**src/rtl/vga_pkg.sv**
```systemverilog
// Shared VGA types: axis segment encoding, analyzer FSM states and the
// measured line timing record.
package vga_pkg;

  localparam int unsigned VGA_LINE_WIDTH = 12;

  typedef enum logic [1:0] {
    SYNC,
    BACKPORCH,
    ACTIVE,
    FRONTPORCH
  } VGA_state_e;

  typedef enum logic [2:0] {
    AN_ACQUIRE,
    AN_SYNC,
    AN_BACKPORCH,
    AN_ACTIVE,
    AN_FRONTPORCH
  } vga_analyzer_state_e;

  typedef struct packed {
    logic [VGA_LINE_WIDTH-1:0] visible_area;
    logic [VGA_LINE_WIDTH-1:0] front_porch;
    logic [VGA_LINE_WIDTH-1:0] sync_pulse;
    logic [VGA_LINE_WIDTH-1:0] back_porch;
    logic                      polarity;
  } line_timing_t;

  // ACQUIRE has no segment of its own and reports as SYNC.
  function automatic VGA_state_e vga_state_map(input vga_analyzer_state_e s);
    case (s)
      AN_BACKPORCH:  return BACKPORCH;
      AN_ACTIVE:     return ACTIVE;
      AN_FRONTPORCH: return FRONTPORCH;
      default:       return SYNC;
    endcase
  endfunction

endpackage

```
**src/rtl/vga_edge_sampler.sv**
```systemverilog
// Tick-gated input register for sync/de with previous-sample history and
// de edge detection.
module vga_edge_sampler (
  input  logic clk,
  input  logic rst,
  input  logic tick,
  input  logic sync_in,
  input  logic de_in,
  output logic sync_cur,
  output logic sync_prev,
  output logic de_cur,
  output logic de_rise,
  output logic de_fall
);

  logic de_prev;

  always_ff @(posedge clk) begin
    if (rst) begin
      sync_cur  <= 1'b0;
      sync_prev <= 1'b0;
      de_cur    <= 1'b0;
      de_prev   <= 1'b0;
    end else if (tick) begin
      sync_prev <= sync_cur;
      sync_cur  <= sync_in;
      de_prev   <= de_cur;
      de_cur    <= de_in;
    end
  end

  assign de_rise = de_cur & ~de_prev;
  assign de_fall = ~de_cur & de_prev;

endmodule

```
**src/rtl/vga_line_analyzer.sv**
```systemverilog
// Measures sync / back porch / visible / front porch lengths of one VGA axis,
// detects sync polarity and reports lock once periods repeat.
module vga_line_analyzer
  import vga_pkg::*;
#(
  parameter int unsigned LINE_WIDTH = 12,
  parameter int unsigned LOCK_COUNT = 2
) (
  input  logic                  clk,
  input  logic                  rst,
  input  logic                  tick,
  input  logic                  sync_in,
  input  logic                  de_in,
  output logic [LINE_WIDTH-1:0] visible_area,
  output logic [LINE_WIDTH-1:0] front_porch,
  output logic [LINE_WIDTH-1:0] sync_pulse,
  output logic [LINE_WIDTH-1:0] back_porch,
  output logic                  polarity,
  output VGA_state_e            state,
  output logic                  locked,
  output logic                  period_done,
  output logic                  error
);

  localparam logic [LINE_WIDTH-1:0] CNT_LAST = {{(LINE_WIDTH-1){1'b1}}, 1'b0};
  localparam logic [3:0]            LOCK_THR = 4'(LOCK_COUNT);

  vga_analyzer_state_e st;
  logic [LINE_WIDTH-1:0] cnt_sync, cnt_bp, cnt_act, cnt_fp;
  logic [3:0] match_cnt, match_next;
  logic pol_valid;
  logic sync_cur, sync_prev, de_cur, de_rise, de_fall;
  logic sync_on, sync_was_on, viol, same_set;

  vga_edge_sampler u_sampler (
    .clk      (clk),
    .rst      (rst),
    .tick     (tick),
    .sync_in  (sync_in),
    .de_in    (de_in),
    .sync_cur (sync_cur),
    .sync_prev(sync_prev),
    .de_cur   (de_cur),
    .de_rise  (de_rise),
    .de_fall  (de_fall)
  );

  assign sync_on     = (sync_cur == polarity);
  assign sync_was_on = (sync_prev == polarity);
  assign state       = vga_state_map(st);

  // A counter about to step onto all-ones counts as a violation, so the
  // saturation check only applies when the segment keeps counting.
  always_comb begin
    viol = 1'b0;
    case (st)
      AN_SYNC:       viol = sync_on && (de_cur || cnt_sync == CNT_LAST);
      AN_BACKPORCH:  viol = sync_on || (!de_rise && cnt_bp == CNT_LAST);
      AN_ACTIVE:     viol = sync_on || (!de_fall && cnt_act == CNT_LAST);
      AN_FRONTPORCH: viol = de_rise || (!sync_on && cnt_fp == CNT_LAST);
      default:       viol = 1'b0;
    endcase
  end

  always_comb begin
    same_set = ({cnt_act, cnt_fp, cnt_sync, cnt_bp} ==
                {visible_area, front_porch, sync_pulse, back_porch});
    if (!same_set)
      match_next = 4'd1;
    else if (match_cnt == 4'd15)
      match_next = 4'd15;
    else
      match_next = match_cnt + 4'd1;
  end

  always_ff @(posedge clk) begin
    period_done <= 1'b0;
    error       <= 1'b0;
    if (rst) begin
      st           <= AN_ACQUIRE;
      cnt_sync     <= '0;
      cnt_bp       <= '0;
      cnt_act      <= '0;
      cnt_fp       <= '0;
      visible_area <= '0;
      front_porch  <= '0;
      sync_pulse   <= '0;
      back_porch   <= '0;
      polarity     <= 1'b0;
      pol_valid    <= 1'b0;
      match_cnt    <= '0;
      locked       <= 1'b0;
    end else if (tick) begin
      if (viol) begin
        error     <= 1'b1;
        locked    <= 1'b0;
        match_cnt <= '0;
        pol_valid <= 1'b0;
        st        <= AN_ACQUIRE;
      end else begin
        case (st)
          AN_ACQUIRE: begin
            if (de_cur) begin
              polarity  <= ~sync_cur;
              pol_valid <= 1'b1;
            end
            if (pol_valid && sync_on && !sync_was_on) begin
              st       <= AN_SYNC;
              cnt_sync <= LINE_WIDTH'(1);
              cnt_bp   <= '0;
              cnt_act  <= '0;
              cnt_fp   <= '0;
            end
          end
          AN_SYNC: begin
            if (sync_on) begin
              cnt_sync <= cnt_sync + 1'b1;
            end else if (de_rise) begin
              st      <= AN_ACTIVE;
              cnt_act <= LINE_WIDTH'(1);
            end else begin
              st     <= AN_BACKPORCH;
              cnt_bp <= LINE_WIDTH'(1);
            end
          end
          AN_BACKPORCH: begin
            if (de_rise) begin
              st      <= AN_ACTIVE;
              cnt_act <= LINE_WIDTH'(1);
            end else begin
              cnt_bp <= cnt_bp + 1'b1;
            end
          end
          AN_ACTIVE: begin
            if (de_fall) begin
              st     <= AN_FRONTPORCH;
              cnt_fp <= LINE_WIDTH'(1);
            end else begin
              cnt_act <= cnt_act + 1'b1;
            end
          end
          AN_FRONTPORCH: begin
            if (sync_on) begin
              visible_area <= cnt_act;
              front_porch  <= cnt_fp;
              sync_pulse   <= cnt_sync;
              back_porch   <= cnt_bp;
              period_done  <= 1'b1;
              match_cnt    <= match_next;
              locked       <= (match_next >= LOCK_THR);
              st           <= AN_SYNC;
              cnt_sync     <= LINE_WIDTH'(1);
              cnt_bp       <= '0;
              cnt_act      <= '0;
              cnt_fp       <= '0;
            end else begin
              cnt_fp <= cnt_fp + 1'b1;
            end
          end
          default: st <= AN_ACQUIRE;
        endcase
      end
    end
  end

endmodule

```
**config.mk**
```make
export PLATFORM = asap7
export DESIGN_NAME = vga_line_analyzer
export DESIGN_NICKNAME = d
export VERILOG_FILES = /design/src/rtl/vga_pkg.sv /design/src/rtl/vga_edge_sampler.sv /design/src/rtl/vga_line_analyzer.sv
export SDC_FILE = /design/constraint.sdc
export NUM_CORES = 1
export LEC_CHECK = 0
export ABC_AREA = 1
export BUFFER_PORTS_ARGS = -buffer_cell BUFx4_ASAP7_75t_R
export CAP_MARGIN = 30
export CORE_MARGIN = 1
export CORE_UTILIZATION = 62
export CORNER = WC
export CTS_CLUSTER_DIAMETER = 30
export DETAILED_ROUTE_END_ITERATION = 8
export GPL_TIMING_DRIVEN = 0
export HOLD_SLACK_MARGIN = 6.0
export MAX_ROUTING_LAYER = M5
export PLACE_DENSITY = 0.83
export SLEW_MARGIN = 30
export SYNTH_ARGS = -nofsm -noshare
export SYNTH_HDL_FRONTEND = slang
export SYNTH_HIERARCHICAL = 1
export SYNTH_MINIMUM_KEEP_SIZE = 0
export SYNTH_SLANG_ARGS = --single-unit
export TNS_END_PERCENT = 100
```
**constraint.sdc**
```tcl
# times in ps, capacitances in fF
create_clock -name clk -period 700 [get_ports clk]
set_input_delay 35 -clock clk [delete_from_list [all_inputs] [get_ports clk]]
set_output_delay 35 -clock clk [all_outputs]
set_load 3 [all_outputs]
```
# After elaboration in Yosys (flattened, before gate mapping)
# Index checks and enable logic that the tools add are counted.
[classes]
n_addsub = 5
order_cmp = 1
eq_ne = 25
muxes = 40
bitwise = 8
n_reduce_logical = 34
[ops]
columns = ["op", "n"]
rows = [
  ["12-bit two-way mux", 13],
  ["12-bit one-hot mux with 3 select lines", 2],
  ["12-bit one-hot mux with 5 select lines", 1],
  ["12-bit by 1-bit adder with 12-bit output, second input constant", 4],
  ["12-bit == test, second input constant", 4],
  ["48-bit == test", 1],
  ["12-bit one-hot mux with 4 select lines", 1],
  ["4-bit two-way mux", 5],
  ["3-bit two-way mux", 6],
  ["2-bit != test, second input constant", 8],
  ["3-bit != test, second input constant", 5],
  ["3-bit one-hot mux with 5 select lines", 1],
  ["6-bit AND reduction", 2],
  ["1-bit two-way mux", 9],
  ["4-bit AND reduction", 2],
  ["8-bit AND reduction", 1],
  ["2-bit nonzero test", 4],
  ["7-bit AND reduction", 1],
  ["3-bit by 2-bit == test with 1-bit output, second input constant", 2],
  ["1-bit logical AND", 6],
  ["1-bit NOT", 6],
  ["2-bit one-hot mux with 3 select lines", 1],
  ["3-bit AND reduction", 2],
  ["3-bit nonzero test", 2],
  ["16 further kinds", 24],
]
[word_totals]
regBits = 112
in_bits = 5
out_inout_bits = 54
elab_cells = 132

# Longest topological paths before layout
# Gate-level depths: netlist (run 1).
[depth]
ltp_word = 8
mapped_depth = 14
depth_no_buf = 12

# By module
# The synthesis (run 1) kept the hierarchy.
[by_module_without_submodules]
columns = ["module", "n_inst", "cells_per_inst", "area_each_um2", "seq_area_each_um2"]
rows = [
  ["vga_line_analyzer", 1, 927, 110.808, 31.493],
  ["vga_edge_sampler", 1, 25, 3.353, 1.166],
]

# Worst setup path after synthesis (run 1)
# Ideal clock, no wire load.
[synth_path]
kind = "flip-flop to flip-flop"
start = "register u_sampler.sync_cur"
end = "register cnt_fp[10]"
setup_ps = 30.0
arrival_ps = 494.7
required_ps = 670.0
setup_slack_ps = 175.3
path_stages_with_launch = 13
path_buffers = 1
period_less_slack_ps = 524.7
cell_sequence = "DFFHQNx1 INVx4 XOR2x2 AND2x2 INVx1 AOI21x1 NOR2x1 NAND3x1 INVx1 NAND2x1 BUFx6f OAI21x1 NOR2x1"
[synth_between]
elab_chain_cells = 7
word_cells_on_any_way = 15
classes_between = "eq/ne (2); mux (3); bitwise (1); reduce/logical (9)"
[synth_lines]
columns = ["element", "line", "rtl"]
rows = [
  ["from (decl)", "vga_edge_sampler.sv:9", "output logic sync_cur,"],
  ["from (signal assigned)", "vga_edge_sampler.sv:26", "sync_cur <= sync_in;"],
  ["1-bit == test *", "vga_line_analyzer.sv:48", "assign sync_on = (sync_cur == polarity);"],
  ["1-bit logical NOT", "vga_line_analyzer.sv:60", "AN_FRONTPORCH: viol = de_rise || (!sync_on && cnt_fp == CNT_LAST);"],
  ["1-bit logical AND", "vga_line_analyzer.sv:60", ""],
  ["1-bit logical OR", "vga_line_analyzer.sv:60", ""],
  ["1-bit one-hot mux with 4 select lines", "vga_line_analyzer.sv:56", "case (st)"],
  ["1-bit NOT (no source line)", "--", ""],
  ["5-bit AND reduction (no source line)", "--", ""],
  ["to (signal assigned)", "vga_line_analyzer.sv:157", "cnt_fp <= cnt_fp + 1'b1;"],
  ["to (decl)", "vga_line_analyzer.sv:29", "logic [LINE_WIDTH-1:0] cnt_sync, cnt_bp, cnt_act, cnt_fp;"],
]
# Mark *: on every way between the ends. The rest lies on a longest branch, timed or not.
# A chain may end at the register's enable or synchronous reset.

# Final worst setup path (run 1)
[layout_path]
start = "register u_sampler.de_prev"
end = "register cnt_sync[10]"
[layout_between]
elab_chain_cells = 8
word_cells_on_any_way = 13
classes_between = "mux (1); bitwise (4); reduce/logical (8)"
[layout_lines]
columns = ["element", "line", "rtl"]
rows = [
  ["from (decl)", "vga_edge_sampler.sv:16", "logic de_prev;"],
  ["from (signal assigned)", "vga_edge_sampler.sv:27", "de_prev <= de_cur;"],
  ["1-bit NOT *", "vga_edge_sampler.sv:32", "assign de_rise = de_cur & ~de_prev;"],
  ["1-bit AND *", "vga_edge_sampler.sv:32", ""],
  ["via de_rise", "vga_line_analyzer.sv:32", "logic sync_cur, sync_prev, de_cur, de_rise, de_fall;"],
  ["1-bit logical NOT", "vga_line_analyzer.sv:58", "AN_BACKPORCH: viol = sync_on || (!de_rise && cnt_bp == CNT_LAST);"],
  ["1-bit logical AND", "vga_line_analyzer.sv:58", ""],
  ["1-bit logical OR", "vga_line_analyzer.sv:58", ""],
  ["1-bit one-hot mux with 4 select lines *", "vga_line_analyzer.sv:56", ""],
  ["1-bit NOT (no source line) *", "--", ""],
  ["6-bit AND reduction (no source line) *", "--", ""],
  ["to (signal assigned)", "vga_line_analyzer.sv:117", "cnt_sync <= cnt_sync + 1'b1;"],
  ["to (decl)", "vga_line_analyzer.sv:29", ""],
]
# Mark *: on every way through the listed nets, which the timed path passes. The rest lies on a longest branch.

==> results of run 1 <==
-- kinds of logic (layout without fill, tap and decap cells) --
logic type,Yosys count,count (layout)
buffers and inverters,216,296
and+or+nand+nor,317,317
AOI/OAI and AO/OA,251,251
DFF,112,112
xor gates and xnor gates,56,56
-- final cells by class --
type | instances | share of cell area (%)
Buffer | 68 | 4.93
Clock buffer | 14 | 1.27
Clock inverter | 1 | 0.0816
Inverter | 148 | 5.42
Multi-Input combinational cell | 624 | 54.8
Sequential cell | 112 | 26.1
Tap cell | 98 | 2.28
Timing Repair Buffer | 65 | 5.12
-- layout by cell type (no fill, tap or decap) --
| master | count |
|---|---|
| AND4x1 | 1 |
| DFFHQNx1 | 112 |
| OA211x2 | 5 |
| BUFx12f | 4 |
| OR2x2 | 1 |
| BUFx4 | 66 |
| AO21x1 | 70 |
| BUFx10 | 2 |
| BUFx6f | 2 |
| BUFx2 | 61 |
| NOR3x1 | 10 |
| OR3x1 | 3 |
| INVx5 | 1 |
| NOR2x2 | 5 |
| NAND2x1 | 105 |
| NAND3x1 | 47 |
| BUFx3 | 6 |
| OAI21x1 | 60 |
| NAND2x2 | 2 |
| AND3x1 | 37 |
| XOR2x2 | 8 |
| INVx1 | 136 |
| BUFx5 | 1 |
| BUFx4f | 5 |
| INVx4 | 2 |
| XNOR2x2 | 48 |
| AOI21x1 | 106 |
| INVx3 | 1 |
| INVx6 | 1 |
| AND2x4 | 1 |
| OR4x1 | 2 |
| OA22x2 | 1 |
| AO221x1 | 1 |
| NOR2x1 | 84 |
| AND2x2 | 19 |
| OA21x2 | 8 |
| INVx2 | 8 |
-- worst min-delay path, stage by stage --
cell and delay (ps):
BUFx2 28, BUFx12f 26, NAND2x1 17, AOI21x1 14, BUFx2 27
-- worst max path at each step --
stage                            endpoint  depth (start not counted)
final                        cnt_sync[10]                         13
after global routing      front_porch[10]                         12
after CTS                    cnt_sync[10]                         13
after detailed placement     cnt_sync[10]                         13
after global placement    front_porch[11]                         12
after floorplan                cnt_fp[10]                         12
-- report_power, final --
part           switching, mW  leakage, nW  internal, mW  total [mW]
Sequential          0.000691          281         0.149       0.150
Combinational         0.0119         1510       0.00615      0.0195
Clock                 0.0467         28.9        0.0325      0.0793
-- routing by layer --
| layer | GRT usage, % | vias up | wire length, um |
|---|---|---|---|
| M6 | - | 0 | 0 |
| M2 | 23.3 | 4059 | 813 |
| M5 | 2.30 | 0 | 46 |
| M7 | - | - | 0 |
| M1 | - | 3156 | - |
| M3 | 21.9 | 291 | 1020 |
| M4 | 1.86 | 51 | 117 |
-- state kept, by name, summed over array words and instances (netlist names), 3 cells and up --
register      count
back_porch       12
cnt_act          12
cnt_bp           12
cnt_fp           12
cnt_sync         12
front_porch      12
match_cnt         4
st                3
sync_pulse       12
visible_area     12
-- repair_timing --
| item | in CTS | in global routing |
|---|---|---|
| hold endpoints to repair | 6 | 0 |
| hold buffers | 8 | 0 |
| gates resized for setup | 0 | 0 |
| endpoints found under the setup margin | 0 | 0 |
-- stage by stage --
step	area, um^2	util [%]	hold slack, ps
after floorplan	114	-	26.3
after global placement	123	68.8	64.8
after detailed placement	123	68.8	65.3
after CTS	125	70.0	18.3
after global routing	125	70.0	16.0
final	125	70.0	22.1
==> flow_metrics.tcl, run 1 <==
set metrics [dict create \
    rsz0062_at_grt "false" \
    arrival_ps 690 \
    required_ps 776 \
    rows 49 \
    drt_iter0_drc 138 \
    design_power_total_uw 249 \
    synth_fa_ha_area_share_pct 0 \
    dp_hpwl_um 1550 \
    drive_gt1_share_pct 25.0 \
    multi_input_area_um2 68.6 \
    fin_crit_sh_pct 87.8 \
    p_leak_nw 1820 \
    postRouteAntennaNets 0 \
    ys_ff_latch 112 \
    synthSimpleGateAreaFrac_pct 28.4 \
    root_buffer "BUFx4" \
    min_to "u_sampler/sync_cur" \
    via_count 7557 \
    grt_pass1_wl_um 3280 \
    cts.sinks 112 \
    cpMaxStageDelayCell "DFFHQNx1" \
    final_cells 1130 \
    ys_async_sr_fraction_pct 0 \
    wl_per_cell_um 1.77 \
    power_density_nw_per_um2 1990 \
    tightest_slew_ps 165 \
    clkLatencyLatePin_ps 100 \
    io_pins 59 \
    synthesis.instances 952 \
    drc 0 \
    skew_ps 8.79 \
    globalplace.congestion 0.617 \
    ys_types 34 \
    fin_ws_ps 85.6 \
    cts_setup_buffers 0 \
    seq_area_frac_synth_pct 28.6 \
    max_freq_mhz 1630 \
    syn-num-nets 957 \
    area_growth_pct 9.59 \
    reg2reg_to "cnt_sync[10]" \
    routed_via_density 6.69 \
    synth.most_common_cell "INVx1" \
    port-buffer-count 57 \
    grt_pass1_vias 7002 \
    synth_top_flop_cell "DFFHQNx1" \
    cp-start-kind "flip-flop" \
    finalSetupViolCount 0 \
    cts_buffer_depth 2 \
    status "finished clean" \
    routed_wirelength_um 2000 \
    die_x_um 15.6 \
    crit_type "reg2reg" \
    synth_xor_area_share_pct 7.87 \
    synth_compound_area_share_pct 23.8 \
    irDropWorstVdd_mv 1.10 \
    chipHeight_um 15.6 \
    grt_max_degree 17 \
    track_usage_pct 13.3 \
    cts_buffers 9 \
    synth_area_per_cell_um2 0.120 \
    clkSlewWorstSetupHoldPaths_ps 46 \
    holdPathStages 5 \
    fillers 995 \
    crit_family "simple AND/OR/NAND/NOR gates" \
    synth_top_area_share_pct 28.6 \
    worstHoldPathType "in2reg" \
    synth_comb_area_leader "simple AND/OR/NAND/NOR gates" \
    dp_cells 1107 \
    ff2ff_path_depth 13 \
    cts_tree "done" \
    fin_crit_ps 614 \
    drv_slew 0 \
    syn_area_um2 114 \
    r2r-start "u_sampler/de_prev" \
    seq_area_um2 32.7 \
    critPathLaunch "u_sampler/de_prev" \
    yosys_warnings 33 \
    nNetsFinal 1033 \
    grt-ovfl-total 0 \
    max_cap_viol_count 0 \
    cp-end-kind "flip-flop" \
    max_stage_delay_ps 93 \
    critPathBufInv 4 \
    slew_headroom_pct 48.5 \
    start_util_pct 63.9 \
    dieArea_um2 242 \
    synth_area_leaders "DFFHQNx1 29%, AOI21x1 11%, NAND2x1 8.0%, XNOR2x2 6.7%, NAND3x1 6.6%" \
    min_from "tick" \
    r2r_setup_slack_ps 86 \
    yosysTopAreaCell "DFFHQNx1" \
    n_antenna_cell 0 \
    dr.pass1.iters 4 \
    cp_max_fo 10 \
    core_um2 179 \
    ys_top_cells_by_count "136 x INVx1, 112 x DFFHQNx1, 106 x AOI21x1, 105 x NAND2x1, 84 x NOR2x1" \
    place_ws_ps 104 \
    hold_viol_final 0 \
    path_cells "INVx1 > NOR2x1 > INVx1 > AND2x2 > NAND3x1 > NOR2x1 > INVx1 > AOI21x1 > NOR2x1 > NAND3x1 > BUFx3 > OAI21x1 > AOI21x1" \
    h-tree-depth 3 \
    setup_tns_ps 0 \
]
No activity file was read; power rests on OpenSTA's default activity.
==> run 2: changes to the inputs <==
--- a/config.mk
+++ b/config.mk
@@ -17,10 +17,9 @@
 export HOLD_SLACK_MARGIN = 6.0
 export MAX_ROUTING_LAYER = M5
 export PLACE_DENSITY = 0.83
+export SETUP_SLACK_MARGIN = 2.0
 export SLEW_MARGIN = 30
 export SYNTH_ARGS = -nofsm -noshare
 export SYNTH_HDL_FRONTEND = slang
-export SYNTH_HIERARCHICAL = 1
-export SYNTH_MINIMUM_KEEP_SIZE = 0
 export SYNTH_SLANG_ARGS = --single-unit
 export TNS_END_PERCENT = 100
==> flow_metrics.tcl, run 2 <==
set metrics [dict create \
    globalplace.congestion 0.633 \
    holdPathStages 4 \
    grt_pass1_vias 7230 \
    ys_top_cells_by_count "134 x INVx1, 112 x DFFHQNx1, 106 x AOI21x1, 84 x NOR2x1, 78 x NAND2x1" \
    chipHeight_um 15.6 \
    root_buffer "BUFx4" \
    reg2reg_to "visible_area[11]" \
    area_growth_pct 9.95 \
    wl_per_cell_um 1.80 \
    synth_area_per_cell_um2 0.121 \
    min_from "sync_in" \
    p_sw_uw 64.5 \
    mostFrequentLayoutCells "134 x INVx1, 112 x DFFHQNx1, 106 x AOI21x1, 84 x NOR2x1, 78 x NAND2x1" \
    drive_gt1_share_pct 26.7 \
    pwr-share-seq_pct 56.8 \
    finalSetupViolCount 0 \
    cts.sinks 112 \
    cts_buffer_depth 2 \
    h-tree-depth 3 \
    drc 0 \
    final_cells 1125 \
    crit_type "reg2reg" \
    slew_headroom_pct 62.9 \
    route.m4.wl_um 156 \
    ys_async_sr_fraction_pct 0 \
    setup_tns_ps 0 \
    synth_top_area_share_pct 28.5 \
    fin_crit_ps 595 \
    hold_viol_final 0 \
    ys_ff_latch 112 \
    cp_max_fo 10 \
    n_antenna_cell 0 \
    skew_ps 9.02 \
    port-buffer-count 57 \
    yosysTopAreaCell "DFFHQNx1" \
    status "finished clean" \
    worstHoldPathType "in2reg" \
    ys_types 30 \
    max_cap_viol_count 0 \
    clkSlewWorstSetupHoldPaths_ps 48 \
    tightest_slew_ps 119 \
    synth_area_leaders "DFFHQNx1 29%, AOI21x1 11%, NAND3x1 7.7%, NOR2x1 6.4%, NAND2x1 6.0%" \
    required_ps 776 \
    seq_area_frac_synth_pct 28.5 \
    final_util_pct 68.8 \
    design_area_um2 126 \
    grt_pass1_wl_um 3370 \
    cp-end-kind "flip-flop" \
    dp_cells 1104 \
    whs_ps 28.8 \
    drt_iter0_drc 144 \
    die_x_um 15.6 \
    synth.most_common_cell "INVx1" \
    synthesis.instances 947 \
    io_pins 59 \
    syn_area_um2 115 \
    wl_m3_um 1020 \
    place_area_um2 123 \
    p_int_uw 197 \
    cp-start-kind "flip-flop" \
    rsz0062_at_grt "false" \
    mostFrequentLayoutCell "INVx1" \
    wl_m2_um 806 \
    start_util_pct 62.6 \
    routed_wirelength_um 2030 \
    grt_max_degree 18 \
    track_usage_pct 13.7 \
    cts_tree "done" \
    postRouteAntennaNets 0 \
    p_leak_nw 1830 \
    drv_slew 0 \
    rows 50 \
    yosys_warnings 1 \
    syn-num-nets 952 \
    dr.pass1.iters 5 \
    core_um2 183 \
    synth_top_flop_cell "DFFHQNx1" \
    arrival_ps 671 \
    p_sw_share_pct 24.5 \
    max_freq_mhz 1680 \
    pwr-share-clk_pct 34.5 \
    dieArea_um2 243 \
    cts_resized 0 \
    min_to "u_sampler.sync_cur" \
    fin_crit_sh_pct 85.0 \
    clkLatencyLatePin_ps 101 \
    cts_buffers 9 \
    ff2ff_path_depth 12 \
    dp_hpwl_um 1560 \
    power_density_nw_per_um2 2090 \
    via_count 7608 \
    r2r_setup_slack_ps 105 \
    r2r-start "st[2]" \
    grt-ovfl-total 0 \
    irDropWorstVdd_mv 1.13 \
    p_comb_share_pct 8.6 \
    routed_via_density 6.76 \
    nNetsFinal 1026 \
]
==> run 2: cell count changes after synthesis, sizes merged, moves of 4 or more <==
cell / delta
XNOR2: -31
AO21: +4
AND2: +7
OAI21: -6
OR3: +4
OA21: +14
XOR2: +27
NAND3: +11
NAND2: -24
==> run 2: what timing repair did <==
action                                 CTS  global route
endpoints found under the hold margin    3             0
setup endpoints to repair                0             0
hold buffers                             6             0
setup buffers                            0             0
==> run 2: worst max path at each step <==
stage          start                to  slack, ps
6_report       st[2]  visible_area[11]        105
5_1_grt        st[2]  visible_area[11]         86
4_1_cts        st[2]   front_porch[11]        108
3_5_place_dp   st[2]   visible_area[5]        117
3_3_place_gp   st[2]   front_porch[11]        122
2_1_floorplan  st[2]        cnt_fp[10]        175
==> run 2: final cells by class <==
type                            instances  area (um^2)
Fill cell                            1018         57.0
Buffer                                 66         5.80
Sequential cell                       112         32.7
Multi-Input combinational cell        623         69.4
Inverter                              146         6.68
Clock inverter                          2        0.394
Timing Repair Buffer                   63         6.25
Clock buffer                           13         1.84
Tap cell                              100         2.92
==> run 2: metrics by stage <==
step	setup WS (ps)	total power, mW
after global routing	85.5	0.269
after detailed placement	117	0.179
final	105	0.264
after global placement	122	0.179
after CTS	108	0.264
after floorplan	175	0.175
==> run 2: critical path: stages, from the launching register on <==
cell	delay [ps]
DFFHQNx1	130
INVx3	38
AND3x4	55
NAND2x2	33
INVx4	31
AOI21x1	23
NAND2x1	33
NOR2x2	36
NAND2x2	45
INVx2	26
BUFx6f	40
BUFx4f	49
AOI21x1	24
==> run 2: cell families after synthesis <==
kind of cell / synth area share, %
compound gates: 24.7
xor+xnor: 7.28
buf+inv: 10.9
flops: 28.5
simple gates: 28.6
==> run 2: power groups by stage <==
stage               sequential [mW]  combinational, mW  clock, mW
finish                        0.150             0.0228     0.0910
global route                  0.150             0.0237     0.0952
CTS                           0.150             0.0228     0.0917
detailed placement            0.157             0.0223          0
global placement              0.157             0.0222          0
floorplan                     0.156             0.0189          0
==> run 2: routing by layer <==
metal / global-route usage (%) / part of all wire (%)
M4: 1.92 / 7.7
M5: 2.39 / 2.1
M7: - / 0
M3: 22.0 / 50
M2: 24.6 / 40
M6: - / 0
==> run 3: changes to the inputs <==
--- a/config.mk
+++ b/config.mk
@@ -5,18 +5,18 @@
 export SDC_FILE = /design/constraint.sdc
 export NUM_CORES = 1
 export LEC_CHECK = 0
-export ABC_AREA = 1
+export ABC_AREA = 0
 export BUFFER_PORTS_ARGS = -buffer_cell BUFx4_ASAP7_75t_R
 export CAP_MARGIN = 30
 export CORE_MARGIN = 1
-export CORE_UTILIZATION = 62
+export CORE_UTILIZATION = 55
 export CORNER = WC
 export CTS_CLUSTER_DIAMETER = 30
 export DETAILED_ROUTE_END_ITERATION = 8
 export GPL_TIMING_DRIVEN = 0
 export HOLD_SLACK_MARGIN = 6.0
 export MAX_ROUTING_LAYER = M5
-export PLACE_DENSITY = 0.83
+export PLACE_DENSITY = 0.79
 export SETUP_SLACK_MARGIN = 2.0
 export SLEW_MARGIN = 30
 export SYNTH_ARGS = -nofsm -noshare
==> constraint.sdc (replaced) <==
# times in ps, capacitances in fF
create_clock -name clk -period 518 [get_ports clk]
set_input_delay 25.9 -clock clk [delete_from_list [all_inputs] [get_ports clk]]
set_output_delay 25.9 -clock clk [all_outputs]
set_load 3 [all_outputs]
==> flow_metrics.tcl, run 3 <==
set metrics [dict create \
    hold_viol_final 0 \
    synth_top_flop_cell "DFFHQNx1" \
    via_count 7959 \
    synth_top_area_share_pct 32.3 \
    yosys_warnings 1 \
    drt_iter0_drc 224 \
    rows 49 \
    fillers 907 \
    finalSetupViolCount 82 \
    r2r-start "cnt_bp[0]" \
    cp-start-kind "flip-flop" \
    violations "setup timing" \
    root_buffer "BUFx4" \
    ff2ff_path_depth 9 \
    area_growth_pct 17.7 \
    r2r_setup_slack_ps -37 \
    cp-end-kind "flip-flop" \
    yosysTopAreaCell "DFFHQNx1" \
    ys_top_cells_by_count "118 x INVx1, 112 x DFFHQNx1, 110 x BUFx2, 85 x NAND2x1, 61 x OA211x2" \
    multi_input_area_um2 55.0 \
    wl_m3_um 1190 \
    arrival_ps 634 \
    endpoint "cnt_act[5]" \
    grt-ovfl-total 0 \
    cts_buffers 9 \
    fin_ws_ps -36.7 \
    routed_wirelength_um 2430 \
    syn-num-nets 852 \
    wl_per_cell_um 2.33 \
    max_freq_mhz 1800 \
    synth_area_per_cell_um2 0.119 \
    synth.most_common_cell "INVx1" \
    setup_tns_ps -1609 \
    seq_area_frac_synth_pct 32.3 \
    final_cells 1042 \
    max_cap_viol_count 0 \
    clkLatencyLatePin_ps 101 \
    cts_tree "done" \
    place_area_um2 110 \
    ys_async_sr_fraction_pct 0 \
    dieArea_um2 242 \
    tightest_slew_ps 131 \
    postRouteAntennaNets 0 \
    route.m4.wl_um 274 \
    dp_cells 1003 \
    synthesis.instances 847 \
    port-buffer-count 58 \
    crit_type "reg2reg" \
    grt_max_degree 17 \
    clkSlewWorstSetupHoldPaths_ps 48 \
    io_pins 59 \
    seq_area_um2 32.7 \
    cts_buffer_depth 2 \
    mostFrequentLayoutCell "INVx1" \
    h-tree-depth 3 \
    dr.pass1.iters 4 \
    reg2reg_to "cnt_act[5]" \
    drc 0 \
    routed_via_density 7.64 \
    fin_crit_sh_pct 107 \
    drv_slew 0 \
    worstHoldPathType "in2reg" \
    cts.sinks 112 \
    syn_area_um2 101 \
    required_ps 597 \
    core_um2 179 \
    chipHeight_um 15.6 \
    die_x_um 15.6 \
    critPathLaunch "cnt_bp[0]" \
    skew_ps 7.39 \
    design_area_um2 119 \
    cp_max_fo 7 \
    dp_hpwl_um 1710 \
    rsz0062_at_grt "true" \
    ys_ff_latch 112 \
    fin_crit_ps 555 \
    power_density_nw_per_um2 2840 \
    slew_headroom_pct 58.9 \
    globalplace.congestion 0.642 \
    track_usage_pct 15.2 \
    ys_types 46 \
    n_antenna_cell 0 \
    irDropWorstVdd_mv 1.35 \
    wl_m2_um 921 \
    drive_gt1_share_pct 44.5 \
    status "finished with violations" \
    p_leak_nw 2030 \
    grt_pass1_vias 6775 \
    min_from "tick" \
    nNetsFinal 944 \
    grt_pass1_wl_um 3580 \
    synth_area_leaders "DFFHQNx1 32%, BUFx2 7.9%, NAND2x1 7.3%, OA211x2 7.0%, XOR2x2 7.0%" \
    mostFrequentLayoutCells "117 x INVx1, 112 x DFFHQNx1, 82 x BUFx2, 67 x NAND2x1, 67 x BUFx4" \
    start_util_pct 56.7 \
]
run 3: worst max-delay path: stages, from the launching register on:
cell and delay [ps]:
DFFHQNx1 92, BUFx10 41, INVx2 14, OR5x1 82, OR5x1 93, NAND3x2 52, OR4x2 59, BUFx6f 35
AO21x1 22, AO32x1 39
run 3: timing repair:
item / CTS / global route
gates resized for setup: 74 / 59
endpoints found under the hold margin: 4 / 0
setup endpoints to repair: 104 / 103
pin swaps: 53 / 52
hold buffers: 3 / 0
gates cloned: 6 / 4
setup buffers: 43 / 34
run 3: cell families (layout without fill, tap and decap cells):
group,count (synthesis),count (layout),share of synthesized area (%)
adder cells (fa/ha/maj),2,2,0.259
AO/OA/AOI/OAI,184,184,20.6
flip-flops,112,112,32.3
buffers and inverters,247,342,15.3
XOR/XNOR,45,45,7.13
AND/OR/NAND/NOR,257,259,24.4
run 3: metal layers:
metal	share of wire, %	up-vias	track usage (%)
M7	0	-	-
M4	11	67	2.28
M3	49	591	23.6
M5	2.1	0	2.49
M2	38	4296	28.1
M1	-	3005	-
M6	0	0	-
run 3: how the worst min path moves through the flow:
stage | to | slack [ps] | cells after the start
after floorplan | locked | 74 | 1
after global routing | u_sampler.de_prev | 12 | 3
after global placement | locked | 76 | 1
after detailed placement | locked | 78 | 1
after CTS | u_sampler.de_prev | 15 | 3
final | u_sampler.sync_prev | 18 | 3
run 3: area by class of cell:
class,count,area share (%)
clock buffer,15,1.43
buffer,59,5.46
inverter,121,4.49
sequential,112,27.4
timing repair buffer,146,12.6
clock inverter,1,0.0612
tap,98,2.40
multi-input combinational,490,46.2
run 3: through the flow:
stage	hold WS (ps)	utilization [%]	power [mW]	setup WS, ps
3_5_place_dp	77.7	61.8	0.233	-79.3
3_3_place_gp	76.2	61.8	0.233	-81.9
6_report	18.2	66.7	0.339	-36.7
4_1_cts	15.2	65.2	0.338	-54.3
5_1_grt	12.3	66.7	0.345	-44.7
2_1_floorplan	73.9	-	0.228	-39.5
run 3: report_power, final:
group	total (mW)	internal [mW]	leakage (nW)	switching, mW
registers	0.202	0.201	282	0.000702
clock network	0.111	0.0463	30.1	0.0652
logic	0.0251	0.0102	1720	0.0132
